## src/rtl/vga_scanout.sv

```systemverilog
// vga_scanout: VGA raster timing generator plus framebuffer fetcher.
// Reads packed RGB332 pixels (4 per word) from shared video RAM over a
// request/grant port, buffers whole words in a small FIFO and emits
// registered pixel, sync and data-enable outputs on the pixel clock.
module vga_scanout #(
  parameter int WIDTH      = 32,
  parameter int FB_BASE    = 0,
  parameter int H_VISIBLE  = 640,
  parameter int H_FRONT    = 16,
  parameter int H_SYNC     = 96,
  parameter int H_BACK     = 48,
  parameter int V_VISIBLE  = 480,
  parameter int V_FRONT    = 10,
  parameter int V_SYNC     = 2,
  parameter int V_BACK     = 33,
  parameter int FIFO_DEPTH = 4
) (
  input  logic             clk,
  input  logic             reset,
  output logic [WIDTH-1:0] address,
  output logic             fb_req,
  input  logic             fb_gnt,
  input  logic [WIDTH-1:0] data_in,
  output logic [7:0]       pixel,
  output logic             hsync,
  output logic             vsync,
  output logic             de,
  output logic             underflow
);

  localparam int H_TOTAL     = H_VISIBLE + H_FRONT + H_SYNC + H_BACK;
  localparam int V_TOTAL     = V_VISIBLE + V_FRONT + V_SYNC + V_BACK;
  localparam int H_W         = $clog2(H_TOTAL + 1);
  localparam int V_W         = $clog2(V_TOTAL + 1);
  localparam int A_W         = $clog2(FIFO_DEPTH);
  localparam int C_W         = A_W + 1;
  localparam int O_W         = C_W + 1;
  localparam int TOTAL_WORDS = H_VISIBLE * V_VISIBLE / 4;

  localparam logic [H_W-1:0]   H_VIS_C    = H_W'(H_VISIBLE);
  localparam logic [H_W-1:0]   H_LAST_C   = H_W'(H_TOTAL - 1);
  localparam logic [H_W-1:0]   HS_START_C = H_W'(H_VISIBLE + H_FRONT);
  localparam logic [H_W-1:0]   HS_END_C   = H_W'(H_VISIBLE + H_FRONT + H_SYNC);
  localparam logic [V_W-1:0]   V_VIS_C    = V_W'(V_VISIBLE);
  localparam logic [V_W-1:0]   V_LAST_C   = V_W'(V_TOTAL - 1);
  localparam logic [V_W-1:0]   VS_START_C = V_W'(V_VISIBLE + V_FRONT);
  localparam logic [V_W-1:0]   VS_END_C   = V_W'(V_VISIBLE + V_FRONT + V_SYNC);
  localparam logic [WIDTH-1:0] BASE_C     = WIDTH'(FB_BASE);
  localparam logic [WIDTH-1:0] TOTAL_C    = WIDTH'(TOTAL_WORDS);
  localparam logic [O_W-1:0]   DEPTH_C    = O_W'(FIFO_DEPTH);

  // raster position
  logic [H_W-1:0]   h_cnt;
  logic [V_W-1:0]   v_cnt;
  logic [1:0]       sub;

  // word FIFO and fetch bookkeeping
  logic [WIDTH-1:0] mem [FIFO_DEPTH];
  logic [A_W-1:0]   wr_ptr;
  logic [A_W-1:0]   rd_ptr;
  logic [C_W-1:0]   count;
  logic             inflight;
  logic [WIDTH-1:0] word_idx;
  logic [WIDTH-1:0] words_left;
  // words whose display slot passed while the FIFO was empty; that many
  // returning reads are thrown away so the picture resumes column-correct
  logic [WIDTH-1:0] skip;

  logic             visible;
  logic             restart;
  logic             accept;
  logic             fifo_empty;
  logic             slot_end;
  logic             miss;
  logic             pop;
  logic             drop;
  logic             push;
  logic [C_W-1:0]   count_next;
  logic [WIDTH-1:0] word_idx_next;
  logic [WIDTH-1:0] words_left_next;
  logic [O_W-1:0]   occ_next;
  logic             req_next;
  logic [7:0]       head_byte;

  // decode raster state and work out this cycle's FIFO traffic
  always_comb begin
    visible         = (h_cnt < H_VIS_C) && (v_cnt < V_VIS_C);
    restart         = (h_cnt == '0) && (v_cnt == V_VIS_C);
    accept          = fb_req && fb_gnt;
    fifo_empty      = (count == '0);
    slot_end        = visible && (sub == 2'd3);
    miss            = slot_end && fifo_empty;
    pop             = slot_end && !fifo_empty;
    drop            = inflight && ((skip != '0) || miss);
    push            = inflight && !drop;
    count_next      = count;
    if (push) count_next = count_next + C_W'(1);
    if (pop)  count_next = count_next - C_W'(1);
    word_idx_next   = word_idx;
    words_left_next = words_left;
    if (accept) begin
      word_idx_next   = word_idx + WIDTH'(1);
      words_left_next = words_left - WIDTH'(1);
    end
    occ_next  = {1'b0, count_next} + {{C_W{1'b0}}, accept};
    req_next  = (occ_next < DEPTH_C) && (words_left_next != '0);
    head_byte = 8'h00;
    case (sub)
      2'd0: head_byte = mem[rd_ptr][7:0];
      2'd1: head_byte = mem[rd_ptr][15:8];
      2'd2: head_byte = mem[rd_ptr][23:16];
      2'd3: head_byte = mem[rd_ptr][31:24];
      default: head_byte = 8'h00;
    endcase
  end

  // horizontal and vertical raster counters
  always_ff @(posedge clk or posedge reset) begin
    if (reset) begin
      h_cnt <= '0;
      v_cnt <= '0;
    end else if (h_cnt == H_LAST_C) begin
      h_cnt <= '0;
      v_cnt <= (v_cnt == V_LAST_C) ? '0 : v_cnt + V_W'(1);
    end else begin
      h_cnt <= h_cnt + H_W'(1);
    end
  end

  // fetcher: request generation, FIFO pointers, frame restart at vblank
  always_ff @(posedge clk or posedge reset) begin
    if (reset) begin
      wr_ptr     <= '0;
      rd_ptr     <= '0;
      count      <= '0;
      inflight   <= 1'b0;
      word_idx   <= '0;
      words_left <= TOTAL_C;
      skip       <= '0;
      fb_req     <= 1'b0;
      address    <= BASE_C;
    end else if (restart) begin
      wr_ptr     <= '0;
      rd_ptr     <= '0;
      count      <= '0;
      inflight   <= 1'b0;
      word_idx   <= '0;
      words_left <= TOTAL_C;
      skip       <= '0;
      fb_req     <= (TOTAL_C != '0);
      address    <= BASE_C;
    end else begin
      if (push) wr_ptr <= wr_ptr + A_W'(1);
      if (pop)  rd_ptr <= rd_ptr + A_W'(1);
      count      <= count_next;
      inflight   <= accept;
      word_idx   <= word_idx_next;
      words_left <= words_left_next;
      if (miss && !drop)
        skip <= skip + WIDTH'(1);
      else if (drop && !miss)
        skip <= skip - WIDTH'(1);
      fb_req     <= req_next;
      address    <= BASE_C + word_idx_next;
    end
  end

  // FIFO storage; returning read data lands here one cycle after accept
  always_ff @(posedge clk) begin
    if (push && !restart)
      mem[wr_ptr] <= data_in;
  end

  // registered video outputs, one cycle behind the raster counters
  always_ff @(posedge clk or posedge reset) begin
    if (reset) begin
      pixel     <= 8'h00;
      de        <= 1'b0;
      hsync     <= 1'b1;
      vsync     <= 1'b1;
      underflow <= 1'b0;
      sub       <= 2'd0;
    end else begin
      de    <= visible;
      hsync <= !((h_cnt >= HS_START_C) && (h_cnt < HS_END_C));
      vsync <= !((v_cnt >= VS_START_C) && (v_cnt < VS_END_C));
      if (visible) begin
        pixel <= fifo_empty ? 8'h00 : head_byte;
        if (fifo_empty) underflow <= 1'b1;
        sub   <= sub + 2'd1;
      end else begin
        pixel <= 8'h00;
        if (restart) sub <= 2'd0;
      end
    end
  end

endmodule

```

## config.mk

```make
export PLATFORM = ihp-sg13g2
export DESIGN_NAME = vga_scanout
export DESIGN_NICKNAME = d
export VERILOG_FILES = /design/src/rtl/vga_scanout.sv
export SDC_FILE = /design/constraint.sdc
export NUM_CORES = 1
export LEC_CHECK = 0
export BUFFER_PORTS_ARGS = -buffer_cell sg13g2_buf_4
export CAP_MARGIN = 20
export CORE_ASPECT_RATIO = 0.8
export CORE_MARGIN = 20
export CORE_UTILIZATION = 30
export CTS_CLUSTER_DIAMETER = 150
export DETAILED_ROUTE_END_ITERATION = 7
export GPL_TIMING_DRIVEN = 0
export PLACE_DENSITY = 0.45
export SLEW_MARGIN = 20
export SYNTH_ARGS = -nofsm -noshare
export SYNTH_HDL_FRONTEND = slang
export SYNTH_SLANG_ARGS = --single-unit
export TNS_END_PERCENT = 5
```

## constraint.sdc

```tcl
create_clock -name clk -period 7.7 [get_ports clk]
set_clock_uncertainty 0.15 [all_clocks]
set_input_delay 0.77 -clock clk [delete_from_list [all_inputs] [get_ports clk]]
set_output_delay 0.77 -clock clk [all_outputs]
set_load 0.03 [all_outputs]
```

Word-level counts from Yosys, hierarchy flattened --
Memories as Yosys holds them, arrays and structs flattened. Index checks and enable logic that the tools add are counted.
Word-level totals: register bits 139, memory bits (writable) 128, bits of input ports 35, output and inout bits 45, word-level logic and storage cells 99, memories 1
Memory list:
- mem | depth 4, bits a word 32, read ports 1, clocked after Yosys merged registers in 0, wr ports 1, line 58 | logic [WIDTH-1:0] mem [FIFO_DEPTH];
Cells by class: add/subtract/negate cells 12, $lt $le $gt $ge 7, equal/unequal tests 6, mux-type cells 25, reductions and logical operators 32
Operators with widths (number):
- two-way mux 32 bit | 7
- adder 32 x 1 -> 32 bit (second input constant) | 2
- nonzero test 32 bit | 2
- subtractor 32 x 1 -> 32 bit (second input constant) | 2
- case mux 8 bit (4 select lines) | 1
- adder 10 x 1 -> 10 bit (second input constant) | 2
- equality test 10 bit (second input constant) | 2
- < comparator 10 bit (second input constant) | 2
- < comparator 10 x 9 -> 1 bit (second input constant) | 2
- two-way mux 10 bit | 2
- two-way mux 8 bit | 2
- logical AND 1 bit | 14
- two-way mux 2 bit | 6
- equality test 10 x 9 -> 1 bit (second input constant) | 1
- greater-or-equal comparator 10 bit (second input constant) | 1
- greater-or-equal comparator 10 x 9 -> 1 bit (second input constant) | 1
- zero test 10 bit | 1
- two-way mux 3 bit | 3
- nonzero test 2 bit | 4
- adder 2 x 1 -> 2 bit (second input constant) | 3
- zero test 1 bit | 6
- adder 3 x 1 -> 4 bit | 1
- equality test 2 bit (second input constant) | 2
- < comparator 4 x 3 -> 1 bit (second input constant) | 1
- 9 further kinds | 12

Depth between registers and ports, before layout --
Gate-level depths: netlist of the first run.
depth after elaboration 15, gate-level depth with buffers 12, mapped depth without buffers 8

Worst setup path before layout of the first run --
Ideal clock, no wire load.
path type input to register, from input port fb_gnt, to register word_idx[25], setup time 122 ps, data arrival time 2012 ps, data required time 7428 ps, setup slack 5416 ps, stages 9, path buffers 2, path through and4_1 > buf_1 > nand4_1 > nor3_2 > and4_1 > buf_1 > nand4_1 > xor2_1 > nor2_1
On the way: word-level cells in the longest chain between the ends 2
RTL lines:
- start, declared | line 22 | input logic fb_gnt,
- logical AND 1 bit | line 89 | accept = fb_req && fb_gnt;
- nonzero test 2 bit (no source line)
- end signal, assigned | line 157 | word_idx <= word_idx_next;
- end, declared | line 63 | logic [WIDTH-1:0] word_idx;
No other way between the ends. A chain may end at the register's enable or synchronous reset.

Worst setup path in the final report of the first run --
from register skip[6], to memory mem[2][2]
On the way: word-level cells in the longest chain between the ends 8
RTL lines:
- start, declared | line 67 | logic [WIDTH-1:0] skip;
- start signal, assigned | line 160 | skip <= skip + WIDTH'(1);
- start signal, assigned | line 162 | skip <= skip - WIDTH'(1);
- nonzero test 32 bit | line 94 | drop = inflight && ((skip != '0) || miss);
- logical OR 1 bit | line 94
- logical AND 1 bit | line 94
- zero test 1 bit | line 95 | push = inflight && !drop;
- logical AND 1 bit | line 95
- logical AND 1 bit | line 170 | if (push && !restart)
- two-way mux 1 bit | line 170
- two-way mux 1 bit (implied by the code) | line 171 | mem[wr_ptr] <= data_in;
- end, declared | line 58
No other way between the ends.

==> results of run 1 <==
[worst max-delay path, delay by kind of cell, from the launching register on]
kind	cells	cell delay, ns
DFF	1	0.20
and+or+nand+nor	5	1.30
buffers and inverters	6	0.89
muxes	1	0.23
[layout make-up]
class                           count  area [sq um]  area share
Multi-Input combinational cell    790         10200       0.346
Tie cell                          128           929      0.0315
Inverter                           37           210     0.00714
Timing Repair Buffer              145          1630      0.0551
Clock buffer                       50          2270      0.0769
Sequential cell                   267         13100       0.444
Buffer                            102          1180      0.0399
[Yosys cell counts, types with 15 or more instances]
master | instances | area, sq um
dfrbpq_1 | 267 | 13100
and2_1 | 22 | 200
buf_2 | 15 | 136
xnor2_1 | 55 | 798
buf_8 | 18 | 425
a21oi_1 | 45 | 408
xor2_1 | 35 | 508
mux2_1 | 129 | 2340
buf_1 | 66 | 479
and4_1 | 16 | 232
nor4_1 | 27 | 294
inv_1 | 34 | 185
o21ai_1 | 37 | 336
nand2_1 | 53 | 385
nor3_1 | 30 | 272
and3_1 | 15 | 191
nor2_1 | 119 | 864
nor2b_1 | 17 | 154
nand4_1 | 28 | 305
mux4_1 | 40 | 1520
nand3_1 | 43 | 390
[through the flow]
| step | instance area (sq um) | cells | power [uW] | util | hold WS (ns) |
|---|---|---|---|---|---|
| 2_1_floorplan | 25600 | 1324 | 2740 | - | 0.128 |
| 3_3_place_gp | 26700 | 1403 | 2960 | 0.330 | 0.126 |
| 3_5_place_dp | 27200 | 1469 | 2960 | 0.336 | 0.127 |
| 4_1_cts | 29500 | 1519 | 4370 | 0.364 | 0.135 |
| 5_1_grt | 29500 | 1519 | 4490 | 0.364 | 0.140 |
| 6_report | 29500 | 1519 | 4330 | 0.364 | 0.132 |
[flip-flops by register name, summed over array words and instances, names as in the netlist, 2 cells and up]
register / count
count: 3
word_idx: 32
sub: 2
pixel: 8
words_left: 32
rd_ptr: 2
skip: 32
mem: 128
wr_ptr: 2
h_cnt: 10
v_cnt: 10
[cell families after synthesis]
kind of cell           count (synthesis)
flip-flops                           267
AO/OA/AOI/OAI                        105
other                                  1
buffers and inverters                139
XOR/XNOR                              90
multiplexers                         171
AND/OR/NAND/NOR                      424
[power groups by stage]
stage | sequential, uW | combinational [uW] | clock [uW]
finish | 2150 | 784 | 1400
floorplan | 2180 | 554 | 0
global placement | 2180 | 779 | 0
CTS | 2160 | 796 | 1420
global route | 2170 | 853 | 1470
detailed placement | 2170 | 793 | 0
[routing by layer]
layer / global-route usage / vias up
Metal2: 0.136 / 4419
Metal5: 0 / -
Metal4: 0 / 0
Metal1: - / 4962
Metal3: 0.106 / 58
[worst max-delay path by stage]
stage	startpoint	endpoint	slack (ns)
2_1_floorplan	reset	count[0]$_DFF_PP0_	4.20
3_3_place_gp	reset	skip[2]$_DFFE_PP0P_	2.78
3_5_place_dp	skip[6]$_DFFE_PP0P_	mem[2][5]$_DFFE_PP_	4.83
4_1_cts	skip[6]$_DFFE_PP0P_	mem[2][2]$_DFFE_PP_	4.79
5_1_grt	skip[6]$_DFFE_PP0P_	mem[2][2]$_DFFE_PP_	4.62
6_report	skip[6]$_DFFE_PP0P_	mem[2][2]$_DFFE_PP_	4.80
==> summary.md, run 1 <==
| Metric | Value |
|---|---|
| Well Taps | 0 |
| R2R Path Start | skip[6]$_DFFE_PP0P_ |
| Post_cts resized | 0 |
| Simple-gate share of the synthesized area | 0.161 |
| Drt wl/cell | 32.1 um |
| Max-fanout violation count | 0 |
| Die ar. | 107,000 sq um |
| Antenna diodes | 0 |
| Ys flop type | dfrbpq_1 |
| Sum Neg Setup Slack | 0 ns |
| # Max-Cap Violations | 0 |
| Maximum clock frequency | 345 MHz |
| Final WS setup | 4.80 ns |
| Hold crit path type | reg -> reg |
| # setup viols final | 0 |
| Worst slack, placed | 4.83 ns |
| Power share of the clock group | 0.322 |
| DRC | 0 |
| CTS tree | done |
| Die height | 297 um |
| Slowest-stage cell, CP | nor4_2 |
| Kind of critical path | reg -> reg |
| Crit Path Max Fanout | 8 |
| Register area share after synthesis | 0.530 |
| Drt pass-1 iters | 4 |
| Internal power | 3440 uW |
| Post-CTS setup buffer count | 0 |
| Num CTS Buffers | 43 |
| Initial antenna violation count | 0 |
| RSZ-0062 raised after global routing | false |
| Hold buffer count at CTS | 0 |
| Clock buffer depth | 3 |
| Uppermost routed layer | Metal4 |
| Max Slew Vio Count | 0 |
| PwrDens | 147 nW/um^2 |
| CP endpoint kind | register |
| Layout Nets | 1,549 |
| Total gr overflow | 0 |
| Initial Util | 0.304 |
| Layout area overhead | 19.5% |
| Crit path largest cell delay | 0.49 ns |
| Critical path arrival | 2.90 ns |
| LEAKAGE | 3.41 uW |
| Count of final hold-check violations | 0 |
| Synthesized flop and latch total | 267 |
| Cell count after synthesis | 1,197 |
| Flop pwr share | 0.497 |
| Setup slack, reg-to-reg | 4.80 ns |
| Total GRT Usage | 0.0598 |
| Slew @ Worst Pin | 0.575 ns |
| Net Sw Power | 891 uW |
| Clock tree sinks | 267 |
| Switching portion of total power | 0.206 |
| Core area | 81,100 sq um |
| WL Metal2 | 24,800 um |
| Vias per cell | 6.21 |
| Worst R2R End | mem[2][2]$_DFFE_PP_ |
| H-tree depth | 3 |
| Comb pwr share | 0.181 |
| First DRT Iteration DRCs | 257 |
| Metal4 WL | 262 um |
| Main combinational cell family by area after synthesis | simple AND/OR/NAND/NOR gates |
| Worst-path clk slew | 0.03 ns |
| CP Launch Type | register |
| CP most frequent cell | buf_8 |
| Clock Latency Late Sink | 0.27 ns |
| Hold depth | 1 |
| Crit path time final | 2.90 ns |
| Relative slew slack | 0.771 |
| I/O Pins | 80 |
| Global-route wire length before repair | 74,700 um |
| DP HPWL | 36,800 um |
| Final period util | 0.377 |
| Die Wd | 361 um |
| Synth warnings | 1 |
| GPL Wtd Cong | 0.478 |
| Compound-Gate Fraction of Synth Area | 0.0415 |
| Status | finished, final reports clean |
| Worst Hold End | underflow$_DFFE_PP0P_ |
| Synth Cell Area | 24,700 sq um |
| Fillers | 5,052 |
| Vias in the first global route | 10,297 |
| Drt total wl | 48,800 um |
| Max VDD drop | 1530 uV |
| Worst Reg-to-Reg Cells | 12 |
| Hold Path Origin | underflow$_DFFE_PP0P_ |
| Worst EP required | 7.70 ns |
| Largest net degree at the start of global routing | 9 |
| Vias | 9,439 |
| Commonest non-fill, non-tap cell in the layout | dfrbpq_1 |
| Most frequent cells in the layout | 267 x dfrbpq_1, 132 x buf_1, 129 x mux2_1 |
| DR WL Metal3 | 23,700 um |
| Post-synthesis xor/xnor area fraction | 0.0529 |
| Final ANT Viol Nets | 0 |
| Syn avg cell area | 20.6 sq um |
| Critical-path cell list | buf_16 > buf_1 > nor3_2 > and4_1 > buf_8 > and4_1 > buf_8 > nand3_1 > nor4_2 > buf_8 > buf_1 > mux2_1 |
| Mux cell area share after synthesis | 0.158 |
| Clock Root Buffer | buf_16 |
| Share of layout cells above drive strength 1 | 0.120 |
| Site row count | 67 |
| IO Port Bufs | 79 |
| Distinct cells, synth | 41 |
No activity file was read; power rests on OpenSTA's default activity.
==> run 2: changes to the inputs <==
==> constraint.sdc (replaced) <==
create_clock -name clk -period 2.8 [get_ports clk]
set_clock_uncertainty 0.15 [all_clocks]
set_input_delay 0.28 -clock clk [delete_from_list [all_inputs] [get_ports clk]]
set_output_delay 0.28 -clock clk [all_outputs]
set_load 0.03 [all_outputs]
==> summary.md, run 2 (synthesis results as in run 1) <==
| Metric | Value |
|---|---|
| PwrDens | 404 nW/um^2 (was 147 nW/um^2) |
| I/O Pins | 80 (unchanged) |
| Layout Nets | 1,552 (was 1,549) |
| Min Hold Slack | 0.0637 ns (was 0.132 ns) |
| Largest net degree at the start of global routing | 9 (unchanged) |
| Fillers | 5,036 (was 5,052) |
| Setup slack, reg-to-reg | 0.17 ns (was 4.80 ns) |
| Initial Util | 0.304 (unchanged) |
| Num CTS Buffers | 43 (unchanged) |
| Die Wd | 361 um (unchanged) |
| Placed cells | 1,469 (unchanged) |
| Worst-path clk slew | 0.02 ns (was 0.03 ns) |
| Clock Root Buffer | buf_16 (unchanged) |
| Slew @ Worst Pin | 0.470 ns (was 0.575 ns) |
| CTS tree | done (unchanged) |
| Sum Neg Setup Slack | 0 ns (unchanged) |
| Core area | 81,100 sq um (unchanged) |
| Total gr overflow | 0 (unchanged) |
| Clock tree sinks | 267 (unchanged) |
| H-tree depth | 3 (unchanged) |
| Vias | 9,366 (was 9,439) |
| Vias in the first global route | 10,183 (was 10,297) |
| Drt pass-1 iters | 4 (unchanged) |
| Status | finished, final reports clean (unchanged) |
| Well Taps | 0 (unchanged) |
| Count of final hold-check violations | 0 (unchanged) |
| Drt wl/cell | 32.6 um (was 32.1 um) |
| WL Metal2 | 25,400 um (was 24,800 um) |
| Initial antenna violation count | 0 (unchanged) |
| Max-fanout violation count | 0 (unchanged) |
| Maximum clock frequency | 381 MHz (was 345 MHz) |
| Relative slew slack | 0.813 (was 0.771) |
| Layout Utilization | 0.364 (about the same) |
| Antenna diodes | 0 (unchanged) |
| Max VDD drop | 4360 uV (was 1530 uV) |
| Drt total wl | 49,600 um (was 48,800 um) |
| Final ANT Viol Nets | 0 (unchanged) |
| Site row count | 67 (unchanged) |
| DRC | 0 (unchanged) |
| Max Slew Vio Count | 0 (unchanged) |
| Clock buffer depth | 3 (unchanged) |
| CP endpoint kind | register (unchanged) |
| Hold crit path type | in -> reg (was reg -> reg) |
| Biggest register | mem (unchanged) |
| IO Port Bufs | 79 (unchanged) |
| DR WL Metal3 | 23,600 um (was 23,700 um) |
| Share of layout cells above drive strength 1 | 0.124 (was 0.120) |
| Area of the multi-input gates | 10,200 sq um (unchanged) |
| # setup viols final | 0 (unchanged) |
| Crit path time final | 2.63 ns (was 2.90 ns) |
| Clock Latency Late Sink | 0.28 ns (was 0.27 ns) |
| Hold buffer count at CTS | 0 (unchanged) |
| GPL Wtd Cong | 0.479 (was 0.478) |
| Commonest non-fill, non-tap cell in the layout | dfrbpq_1 (unchanged) |
| Worst EP required | 2.80 ns (was 7.70 ns) |
| Non-Filler Instances | 1,522 (was 1,519) |
| Largest register FFs | 128 (unchanged) |
| CP Launch Type | register (unchanged) |
| Global-route wire length before repair | 74,500 um (was 74,700 um) |
| Pwr Total | 11,900 uW (was 4330 uW) |
| Vias per cell | 6.15 (was 6.21) |
| Critical path arrival | 2.63 ns (was 2.90 ns) |
| FF+latch area | 13,100 sq um (unchanged) |
| Most frequent cells in the layout | 267 x dfrbpq_1, 130 x buf_1, 129 x mux2_1 (was 267 x dfrbpq_1, 132 x buf_1, 129 x mux2_1) |
| Metal4 WL | 553 um (was 262 um) |
| # Max-Cap Violations | 0 (unchanged) |
| RSZ-0062 raised after global routing | false (unchanged) |
| Kind of critical path | reg -> reg (unchanged) |
| Crit Path Max Fanout | 8 (unchanged) |
| First DRT Iteration DRCs | 290 (was 257) |
| Layout area overhead | 19.7% (was 19.5%) |
| LEAKAGE | 3.41 uW (about the same) |
| Final period util | 0.938 (was 0.377) |
| Die height | 297 um (unchanged) |
| Total GRT Usage | 0.0605 (was 0.0598) |
| Die ar. | 107,000 sq um (unchanged) |
| DP HPWL | 37,400 um (was 36,800 um) |
[run 2: changes by cell type in the layout (fill, tap and decap cells not counted), sizes merged]
cell / change
buf: +3
[run 2: stage by stage]
| step | cell area, sq um | setup slack [ns] |
|---|---|---|
| floorplan | 25600 | 0.752 |
| global placement | 26700 | 0.110 |
| detailed placement | 27200 | -0.0621 |
| CTS | 29500 | 0.0443 |
| global route | 29500 | 0.0110 |
| finish | 29500 | 0.173 |
[run 2: layout make-up]
type	count	area share
buffer	102	0.0398
multi-input combinational	790	0.345
timing repair buffer	148	0.0566
tie	128	0.0314
inverter	37	0.00719
clock buffer	50	0.0768
sequential	267	0.443
[run 2: worst max-delay path: stages, from the launching register on]
cell	delay, ns
dfrbpq_1	0.20
buf_16	0.08
buf_1	0.14
nor3_2	0.23
and4_1	0.23
buf_8	0.09
and4_1	0.21
buf_8	0.11
nand3_1	0.16
nor3_2	0.14
nor2b_1	0.14
buf_2	0.16
buf_8	0.11
buf_2	0.17
mux2_1	0.20
[run 2: where the power goes]
group          internal (uW)  switching, uW  total [uW]
logic                   1150           1000        2150
registers               5720            206        5930
clock network           2590           1250        3850
[run 2: worst paths after layout]
kind | from | end | cells past startpoint
setup reg to reg | skip[6]$_DFFE_PP0P_ | mem[0][10]$_DFFE_PP_ | 14
min in group asynchronous | reset | v_cnt[8]$_DFFE_PP0P_ | 3
hold reg to reg | underflow$_DFFE_PP0P_ | underflow$_DFFE_PP0P_ | 1
setup / recovery | skip[6]$_DFFE_PP0P_ | mem[0][10]$_DFFE_PP_ | 14
max in group asynchronous | reset | words_left[14]$_DFF_PP0_ | 6
hold / removal | data_in[26] | mem[3][26]$_DFFE_PP_ | 2
[run 2: repair_timing]
item                                    in CTS  in global routing
endpoints found under the setup margin      24                 47
gates resized for setup                      0                  4
setup buffers                                2                  1
pin swaps                                    1                  1
[run 2: routing by layer]
metal,global-route usage,vias up,part of all wire
Metal2,0.139,4328,0.51
Metal1,-,4962,-
Metal3,0.106,76,0.48
Metal5,0,-,0
Metal4,0,0,0.011
==> run 3: changes to the inputs <==
--- a/config.mk
+++ b/config.mk
@@ -10,6 +10,7 @@
 export CORE_ASPECT_RATIO = 0.8
 export CORE_MARGIN = 20
 export CORE_UTILIZATION = 30
+export CTS_BUF_LIST = sg13g2_buf_4
 export CTS_CLUSTER_DIAMETER = 150
 export DETAILED_ROUTE_END_ITERATION = 7
 export GPL_TIMING_DRIVEN = 0
==> summary.md, run 3 (synthesis results as in run 1) <==
| Metric | Value |
|---|---|
| Switching portion of total power | 0.220 (was 0.206) |
| Worst-path clk slew | 0.05 ns (was 0.02 ns) |
| CP endpoint | mem[0][10]$_DFFE_PP_ (unchanged) |
| CP endpoint kind | register (unchanged) |
| Global-route wire length before repair | 74,500 um (about the same) |
| DRC | 0 (unchanged) |
| Drt pass-1 iters | 4 (unchanged) |
| Commonest non-fill, non-tap cell in the layout | dfrbpq_1 (unchanged) |
| Non-Filler Instances | 1,555 (was 1,522) |
| I/O Pins | 80 (unchanged) |
| Worst R2R End | mem[0][10]$_DFFE_PP_ (unchanged) |
| Vias in the first global route | 10,274 (was 10,183) |
| Clock buffer depth | 3 (unchanged) |
| R2R Path Start | skip[6]$_DFFE_PP0P_ (unchanged) |
| Min Hold Slack | 0.145 ns (was 0.0637 ns) |
| Num CTS Buffers | 43 (unchanged) |
| Kind of critical path | reg -> reg (unchanged) |
| Max-fanout violation count | 0 (unchanged) |
| Most frequent cells in the layout | 267 x dfrbpq_1, 129 x buf_1, 129 x mux2_1 (was 267 x dfrbpq_1, 130 x buf_1, 129 x mux2_1) |
| H-tree depth | 3 (unchanged) |
| Setup slack, reg-to-reg | 0.17 ns (about the same) |
| Die ar. | 107,000 sq um (unchanged) |
| Worst EP required | 2.94 ns (was 2.80 ns) |
| Drt total wl | 49,400 um (was 49,600 um) |
| Largest net degree at the start of global routing | 9 (unchanged) |
| DP Area | 27,200 sq um (unchanged) |
| GPL Wtd Cong | 0.479 (unchanged) |
| Largest register FFs | 128 (unchanged) |
| Layout area overhead | 15.6% (was 19.7%) |
| Net Sw Power | 2110 uW (was 2460 uW) |
| Setup crit start | skip[6]$_DFFE_PP0P_ (unchanged) |
| Crit path time final | 2.63 ns (about the same) |
| Share of layout cells above drive strength 1 | 0.122 (was 0.124) |
| Clock Root Buffer | buf_4 (was buf_16) |
| Internal power | 7500 uW (was 9460 uW) |
| Status | finished, final reports clean (unchanged) |
| Final Cell Area | 28,500 sq um (was 29,500 sq um) |
| RSZ-0062 raised after global routing | false (unchanged) |
| # Max-Cap Violations | 0 (unchanged) |
| CTS tree | done (unchanged) |
| Power share of the clock group | 0.162 (was 0.323) |
| Worst Reg-to-Reg Cells | 14 (unchanged) |
| Total gr overflow | 0 (unchanged) |
| Hold crit path type | reg -> reg (was in -> reg) |
| Final period util | 0.940 (was 0.938) |
| DP HPWL | 37,400 um (unchanged) |
| Max Slew Vio Count | 0 (unchanged) |
| Total GRT Usage | 0.0603 (was 0.0605) |
| First DRT Iteration DRCs | 254 (was 290) |
| Clock tree sinks | 267 (unchanged) |
| IO Port Bufs | 79 (unchanged) |
| Die Wd | 361 um (unchanged) |
| Slew @ Worst Pin | 0.466 ns (was 0.470 ns) |
| Count of final hold-check violations | 0 (unchanged) |
| Initial antenna violation count | 0 (unchanged) |
| Clock Latency Late Sink | 0.43 ns (was 0.28 ns) |
| Flop pwr share | 0.612 (was 0.497) |
| Maximum clock frequency | 380 MHz (was 381 MHz) |
| Biggest register | mem (unchanged) |
| Final ANT Viol Nets | 0 (unchanged) |
| Placed cells | 1,469 (unchanged) |
| Critical path arrival | 2.78 ns (was 2.63 ns) |
| Die height | 297 um (unchanged) |
| Site row count | 67 (unchanged) |
| Well Taps | 0 (unchanged) |
| # setup viols final | 0 (unchanged) |
| Vias | 9,456 (was 9,366) |
| Initial Util | 0.304 (unchanged) |
| LEAKAGE | 3.44 uW (was 3.41 uW) |
| PwrDens | 337 nW/um^2 (was 404 nW/um^2) |
| Layout Nets | 1,585 (was 1,552) |
| Drt wl/cell | 31.8 um (was 32.6 um) |
| Core area | 81,100 sq um (unchanged) |
| Max VDD drop | 3160 uV (was 4360 uV) |
| Crit Path Max Fanout | 8 (unchanged) |
| CP Launch Type | register (unchanged) |
| Comb pwr share | 0.226 (was 0.180) |
| Relative slew slack | 0.814 (was 0.813) |
| Antenna diodes | 0 (unchanged) |
| Vias per cell | 6.08 (was 6.15) |
==> run 3: worst min-delay path by stage <==
stage | from | to | cells past startpoint
finish | underflow$_DFFE_PP0P_ | underflow$_DFFE_PP0P_ | 1
global route | underflow$_DFFE_PP0P_ | underflow$_DFFE_PP0P_ | 1
CTS | underflow$_DFFE_PP0P_ | underflow$_DFFE_PP0P_ | 1
global placement | underflow$_DFFE_PP0P_ | underflow$_DFFE_PP0P_ | 1
floorplan | v_cnt[1]$_DFFE_PP0P_ | v_cnt[1]$_DFFE_PP0P_ | 1
detailed placement | underflow$_DFFE_PP0P_ | underflow$_DFFE_PP0P_ | 1
==> run 3: worst max-delay path, cell delays in order, from the launching register on <==
cell and delay [ns]:
dfrbpq_1 0.21, buf_16 0.08, buf_1 0.14, nor3_2 0.21, and4_1 0.23, buf_8 0.09, and4_1 0.21, buf_8 0.11
nand3_1 0.15, nor3_2 0.14, nor2b_1 0.14, buf_2 0.16, buf_8 0.11, buf_2 0.17, mux2_1 0.20
==> run 3: area by class of cell <==
type | count | area [sq um]
Inverter | 37 | 212
Tie cell | 128 | 929
Multi-Input combinational cell | 790 | 10200
Fill cell | 5114 | 52600
Buffer | 102 | 1180
Clock buffer | 49 | 711
Sequential cell | 267 | 13100
Clock inverter | 1 | 10.9
Timing Repair Buffer | 181 | 2210
==> run 3: repair_timing <==
action | 4_1_cts | 5_1_grt
setup endpoints to repair | 24 | 56
setup buffers | 2 | 1
endpoints found under the hold margin | 129 | 0
pin swaps | 1 | 2
resized for setup | 0 | 5
hold buffers | 33 | 0
==> run 3: power by group through the flow <==
| stage | clock [uW] | combinational (uW) | sequential, uW |
|---|---|---|---|
| floorplan | 0 | 1520 | 5990 |
| CTS | 1620 | 2210 | 5890 |
| global route | 1760 | 2370 | 5920 |
| detailed placement | 0 | 2180 | 5960 |
| global placement | 0 | 2140 | 5970 |
| finish | 1560 | 2170 | 5880 |
==> run 3: metal layers <==
layer / global-route usage / routed length (um) / up-vias
Metal3: 0.106 / 23600 / 80
Metal1: - / - / 5031
Metal4: 0.000276 / 516 / 2
Metal2: 0.137 / 25300 / 4343
Metal5: 0 / 24 / -
==> run 3: per-stage QoR <==
step	setup WS (ns)	setup TNS (ns)	util	power (uW)
after floorplan	0.752	0	-	7510
after global placement	0.110	0	0.330	8120
after detailed placement	-0.0621	-1.06	0.336	8140
after CTS	0.0113	0	0.352	9720
after global routing	0.00789	0	0.352	10000
final	0.167	0	0.352	9610
